File: src/rtl/sec_countdown.sv
// Loadable BCD mm:ss countdown timer with idle/run/pause/expired control and a one-cycle TimeUp.
// Optional low-time warning output is enabled by defining SEC_COUNTDOWN_WARN_EN.
module sec_countdown #(
   parameter int unsigned WARN_SECS = 10
) (
   input  logic        clk,
   input  logic        rst,
   input  logic        load,
   input  logic [15:0] load_time,
   input  logic        start,
   input  logic        pause,
   input  logic        OneSecTimeout,
   output logic [15:0] time_bcd,
   output logic        running,
`ifdef SEC_COUNTDOWN_WARN_EN
   output logic        TimeUp,
   output logic        warn
`else
   output logic        TimeUp
`endif
);

   typedef enum logic [1:0] {StIdle, StRun, StPause, StExpired} state_t;

   state_t      stateQ, stateD;
   logic [15:0] timeQ, timeD;
   logic        runningQ, timeUpQ, timeUpD;

   function automatic logic [15:0] sanitise(input logic [15:0] t);
      logic [3:0] mt, mo, st, so;
      mt = (t[15:12] > 4'd9) ? 4'd9 : t[15:12];
      mo = (t[11:8]  > 4'd9) ? 4'd9 : t[11:8];
      st = (t[7:4]   > 4'd5) ? 4'd5 : t[7:4];
      so = (t[3:0]   > 4'd9) ? 4'd9 : t[3:0];
      return {mt, mo, st, so};
   endfunction

   // Only called with a non-zero time, so the minute-tens borrow never wraps.
   function automatic logic [15:0] decrement(input logic [15:0] t);
      logic [3:0] mt, mo, st, so;
      {mt, mo, st, so} = t;
      if (so != 4'd0) begin
         so = so - 4'd1;
      end else begin
         so = 4'd9;
         if (st != 4'd0) begin
            st = st - 4'd1;
         end else begin
            st = 4'd5;
            if (mo != 4'd0) begin
               mo = mo - 4'd1;
            end else begin
               mo = 4'd9;
               mt = mt - 4'd1;
            end
         end
      end
      return {mt, mo, st, so};
   endfunction

   always_comb begin
      stateD  = stateQ;
      timeD   = timeQ;
      timeUpD = 1'b0;
      if (load) begin
         timeD  = sanitise(load_time);
         stateD = StIdle;
      end else begin
         unique case (stateQ)
            StIdle: begin
               if (!pause && start) begin
                  if (timeQ == 16'h0000) begin
                     stateD  = StExpired;
                     timeUpD = 1'b1;
                  end else begin
                     stateD = StRun;
                  end
               end
            end
            StRun: begin
               if (pause) begin
                  stateD = StPause;
               end else if (OneSecTimeout) begin
                  timeD = decrement(timeQ);
                  if (timeD == 16'h0000) begin
                     stateD  = StExpired;
                     timeUpD = 1'b1;
                  end
               end
            end
            StPause: begin
               if (!pause && start) stateD = StRun;
            end
            StExpired: begin
               timeD = 16'h0000;
            end
            default: stateD = StIdle;
         endcase
      end
   end

   always_ff @(posedge clk) begin
      if (rst) begin
         stateQ   <= StIdle;
         timeQ    <= 16'h0000;
         runningQ <= 1'b0;
         timeUpQ  <= 1'b0;
      end else begin
         stateQ   <= stateD;
         timeQ    <= timeD;
         runningQ <= (stateD == StRun);
         timeUpQ  <= timeUpD;
      end
   end

`ifdef SEC_COUNTDOWN_WARN_EN
   localparam logic [6:0] WarnThresh = 7'(WARN_SECS);

   logic       warnQ, warnD;
   logic [6:0] secsD;

   // Threshold is below one minute, so any non-zero minutes digit disables the warning.
   always_comb begin
      secsD = 7'(timeD[7:4]) * 7'd10 + 7'(timeD[3:0]);
      warnD = ((stateD == StRun) || (stateD == StPause)) && (timeD[15:8] == 8'h00) &&
              (secsD != 7'd0) && (secsD <= WarnThresh);
   end

   always_ff @(posedge clk) begin
      if (rst) warnQ <= 1'b0;
      else     warnQ <= warnD;
   end

   assign warn = warnQ;
`endif

   assign time_bcd = timeQ;
   assign running  = runningQ;
   assign TimeUp   = timeUpQ;

endmodule

File: config.mk
export PLATFORM = ihp-sg13g2
export DESIGN_NAME = sec_countdown
export DESIGN_NICKNAME = d
export VERILOG_FILES = /design/src/rtl/sec_countdown.sv
export SDC_FILE = /design/constraint.sdc
export NUM_CORES = 1
export LEC_CHECK = 0
export BUFFER_PORTS_ARGS = -buffer_cell sg13g2_buf_2
export CAP_MARGIN = 5
export CORE_MARGIN = 20
export CORE_UTILIZATION = 40
export CTS_CLUSTER_SIZE = 4
export DETAILED_ROUTE_END_ITERATION = 8
export MAX_ROUTING_LAYER = Metal4
export SLEW_MARGIN = 20
export SYNTH_ARGS = -nofsm -noshare
export SYNTH_HDL_FRONTEND = slang
export SYNTH_SLANG_ARGS = --single-unit
File: constraint.sdc
create_clock -name clk -period 2.5 [get_ports clk]
set_input_delay 0.25 -clock clk [delete_from_list [all_inputs] [get_ports clk]]
set_output_delay 0.25 -clock clk [all_outputs]
set_load 0.01 [all_outputs]
==> metrics.txt, run 1 <==
multiplexer area fraction after synthesis 0.0289; wire length per cell 23.7 um; final hold vios 0; max incr delay on CP 0.25 ns; Syn Std Cell Area 2570 um^2; power density over cell area 245 nW/um^2; CP most frequent cell nand2_1; share of layout cells above drive strength 1 0.191; Iteration-0 DRC Markers 58; Antenna diodes 0; CTS resizes 0; minimum clock period 1.41 ns; flop2flop setup slack 1.09 ns; die height 120 um; setup TNS 0 ns; status finished, final reports clean; Sink Count 20; clock-pin slew on the worst setup and hold paths 0.04 ns; Crit Path Max Fanout 8; tap cells 0; core area 6020 um^2; Avg Inst Size Synth 14.1 um^2; leading area contributor after synthesis dfrbpq_1; worst relative slew slack 0.847; commonest non-fill, non-tap cells in the layout 39 x buf_2, 20 x dfrbpq_1, 20 x tiehi; Setup CP Type register to register; worst skew pair latency 0.19 ns; full die area 14500 um^2; Post-Synthesis Cells 182; via count 1486; Worst Tran Pin Value 0.385 ns; nets 270; gpl congestion 0.601; Layout area overhead 20.6%; Yosys top cell area share 0.381; die width 120 um; Post CTS Setup Buffer Count 0; Max clock buf depth 2; top cells by area, synth dfrbpq_1 38%, o21ai_1 6.7%, a21oi_1 4.9%; cell row count 20; Detail Placement HPWL 4670 um; Tot Pwr 760 uW; Critical Path Sink Type register; CP max stage cell dfrbpq_1; Post-DRT Antenna Nets 0; Critical Path Start Type register; main flop type after synthesis dfrbpq_1; RSZ-0062 raised after global routing no; htree depth 2; Max Cap Viol 0; I/O Buffers 39; First-pass DRT Iterations 4; synth warn 1; post-synthesis register bit count 20; drt total wl 5830 um; Worst EP required 2.55 ns; crit path DAT 1.46 ns; most common library cell in the layout ignoring fill and taps buf_2; Fmax achieved 710 MHz; worst clock skew 0.00517 ns; Ports 40; largest net degree at the start of global routing 9; vias per cell 6.04; FILL cells 385; post-synthesis simple-gate area fraction 0.316; initial antenna violation count 0; Slew Limit Fails 0; post-synthesis xor/xnor area fraction 0.0169; main combinational cell family by area after synthesis simple AND/OR/NAND/NOR gates; Final period util 0.563; Leak Pwr 190 nW; maximum vdd ir drop 1.60 mV; vias in the first global route 1487; GR Util All Layers 0.0796; remaining global-route overflow 0; Num CTS Buffers 5; CTS tree done; crit path cell chain or2_1, nand2_1, nand2_1, buf_1, o21ai_1, a221oi_1; Final Setup Violations 0; Initial Util 0.427; register area share after synthesis 0.381; DRC errors left 0; CTS Hold Bufs 0; Yosys cell types 29; Hold Path Class primary input to register; Compound-Gate Fraction of Synth Area 0.200; max-fanout violation count 0; first-pass GRT wire length 9160 um; clk root buf buf_4
==> layout make-up <==
type,count,area (um^2),area share
multi-input cells,145,1450,0.466
flip-flops and latches,20,980,0.315
inverters,9,49.0,0.0158
clock buffers,5,72.6,0.0234
tie cells,20,145,0.0467
repair buffers,47,412,0.133
==> cells by family (layout without fill, tap and decap cells) <==
group,after synthesis,in the layout
flops,20,20
mux,4,4
compound gates,51,51
buf+inv,16,61
xor+xnor,3,3
simple gates,87,87
other cells,1,20
==> worst max-delay path: cells and delay by family, from the launching register on <==
kind	cells	cell delay, ns
buf+inv	1	0.23
flops	1	0.25
compound gates	2	0.21
simple gates	3	0.58
==> power breakdown <==
group	internal, mW	total, mW	switching, mW
logic	0.0644	0.144	0.0794
registers	0.454	0.470	0.0159
clock network	0.0735	0.146	0.0727
total	0.592	0.760	0.168
==> worst paths after layout <==
| check | depth (start not counted) | endpoint | start |
|---|---|---|---|
| min reg2reg | 1 | time_bcd[7] | time_bcd[7] |
| max | 6 | time_bcd[15] | stateQ[0] |
| max reg2reg | 6 | time_bcd[15] | stateQ[0] |
| min | 3 | time_bcd[14] | load_time[14] |
==> synth_stat cells, types with 2 or more instances <==
cell type / instances
nand2_1: 15
and2_1: 4
a22oi_1: 10
a221oi_1: 3
or2_1: 5
nor2_1: 16
nand3_1: 9
dfrbpq_1: 20
or4_1: 3
inv_1: 9
nor3_1: 11
a21o_1: 5
nor2b_1: 5
buf_1: 5
nor4_1: 4
and4_1: 3
nand2b_1: 4
o21ai_1: 19
nor4_2: 2
xnor2_1: 3
a21oi_1: 14
mux2_1: 3
nand3b_1: 2
nand4_1: 3
==> registers in the layout, indices dropped and copies added, names as in the netlist <==
| register | flops |
|---|---|
| running | 1 |
| time_bcd | 16 |
| TimeUp | 1 |
| stateQ | 2 |
==> layer usage <==
layer,track usage,share of wire,up-vias,wire [um]
Metal1,-,-,787,-
Metal2,0.145,0.54,676,3130
Metal3,0.0902,0.44,23,2570
Metal4,0,0.023,0,133
Metal5,-,0,-,0
==> through the flow <==
stage | hold WS [ns] | std cells | cell area (um^2) | util | worst slack [ns]
finish | 0.237 | 246 | 3110 | 0.516 | 1.09
global route | 0.234 | 246 | 3110 | 0.516 | 1.01
CTS | 0.233 | 246 | 3110 | 0.516 | 1.13
detailed placement | 0.321 | 241 | 3030 | 0.504 | 1.01
global placement | 0.333 | 241 | 3030 | 0.504 | 0.953
floorplan | 0.303 | 201 | 2710 | - | 1.29
(Power assumes the default switching activity.)
==> inputs of run 2 (changes only) <==
==> constraint.sdc (replaced) <==
create_clock -name clk -period 1.2 [get_ports clk]
set_input_delay 0.12 -clock clk [delete_from_list [all_inputs] [get_ports clk]]
set_output_delay 0.12 -clock clk [all_outputs]
set_load 0.01 [all_outputs]
==> run 2 against run 1 <==
Compared with the run above: non-clock buffer count rose by 21; core utilization rose by 2.9 points; worst hold slack got worse by 0.13 ns; register-to-register slack got worse by 1.0 ns; via count rose by 1.5%; fmax rose by 25%; die area did not move; total power rose by 110%; global-route usage rose by 0.46 points; flip-flop and latch count did not move; highest routed layer unchanged.
==> metrics.txt, run 2 (same netlist as run 1, synthesis figures left out) <==
status finished, final reports clean; Fmax achieved 887 MHz; crit path DAT 1.19 ns; power density over cell area 491 nW/um^2; Finished Core Util 0.545; worst skew pair latency 0.19 ns; Sink Count 20; worst relative slew slack 0.912; Layout area overhead 27.4%; worst clock skew 0.00585 ns; I/O Buffers 39; Largest register FFs 16; drt total wl 6010 um; Metal4 Usage GRT 0; CTS tree done; vias per cell 5.65; FILL cells 385; pre-CTS setup slack 0.0307 ns; busiest grt layer Metal2; max-fanout violation count 0; vias in the first global route 1581; Critical Path Sink Type register; DRC errors left 0; clk root buf buf_4; flop2flop setup slack 0.07 ns; Num CTS Buffers 5; HP Start rst; Hold Path Class primary input to register; cell row count 20; Final Setup Violations 0; Leak Pwr 179 nW; Iteration-0 DRC Markers 105; maximum vdd ir drop 2.56 mV; Worst Tran Pin Value 0.219 ns; worst hold slack 0.104 ns; Critical Path Start Type register; Max clock buf depth 2; full die area 14500 um^2; Worst EP required 1.26 ns; commonest non-fill, non-tap cells in the layout 44 x buf_2, 24 x buf_1, 20 x tiehi; routing usage on Metal3 0.0949; Antenna diodes 0; die height 120 um; GR Util All Layers 0.0842; clock-pin slew on the worst setup and hold paths 0.04 ns; wire length per cell 22.5 um; htree depth 2; reg2reg path depth 6; core area 6020 um^2; Crit Path Max Fanout 8; Post-DRT Antenna Nets 0; tap cells 0; Final Non-Filler Cells 267; minimum clock period 1.13 ns; worst setup path startpoint time_bcd[0]; Worst R2R End TimeUp; PnR worst setup slack 0.0730 ns; gpl congestion 0.603; dpl cells 260; via count 1508; Hold Crit Depth 2; Initial Util 0.427; most common library cell in the layout ignoring fill and taps buf_2; hold path endpoint time_bcd[2]; die width 120 um; CTS Hold Bufs 0; Reg2Reg Launch Point time_bcd[0]; Tot Pwr 1.61 mW; routing usage on Metal2 0.154; Setup CP Type register to register; Slew Limit Fails 0; final hold vios 0; Ports 40; share of layout cells above drive strength 1 0.202; remaining global-route overflow 0; initial antenna violation count 0; largest net degree at the start of global routing 9; First-pass DRT Iterations 4; first-pass GRT wire length 9520 um; Final period util 0.939; nets 291; Max Cap Viol 0; Detail Placement HPWL 4810 um
[run 2: layout make-up]
cell class              count  area (um^2)  area share
inverters                   9         49.0      0.0149
flip-flops and latches     20          982       0.299
clock buffers               5         72.6      0.0221
repair buffers             68          573       0.175
multi-input cells         145         1460       0.445
tie cells                  20          145      0.0442
[run 2: how the worst max path moves through the flow]
stage | to | slack, ns
finish | TimeUp | 0.07
global route | TimeUp | -0.02
CTS | TimeUp | 0.009
detailed placement | stateQ[1] | 0.03
global placement | TimeUp | 0.008
floorplan | running | 0.007
[run 2: worst max-delay path, cell delays in order (launching register included)]
cell      delay, ns
dfrbpq_1       0.22
buf_2          0.14
nand3b_1       0.13
nor4_2         0.15
and4_1         0.19
o21ai_1        0.09
a21oi_1        0.08
[run 2: layer usage]
metal   share of wire  wire [um]  vias up
Metal1              -          -      830
Metal2           0.55       3290      656
Metal3           0.43       2570       22
Metal4          0.025        149        0
Metal5              0          0        -
[run 2: timing repair]
item | 4_1_cts | 5_1_grt
gates resized for setup | 0 | 5
setup buffers | 0 | 2
endpoints found under the setup margin | 0 | 7
[run 2: through the flow]
stage                     area, um^2  setup TNS (ns)
after floorplan                 2710               0
final                           3280               0
after global placement          3180               0
after CTS                       3250               0
after global routing            3280         -0.0344
after detailed placement        3180               0
[run 2: where the power goes]
group	internal (mW)	switching, mW
registers	0.947	0.0253
clock network	0.153	0.150
logic	0.154	0.180
total	1.25	0.355
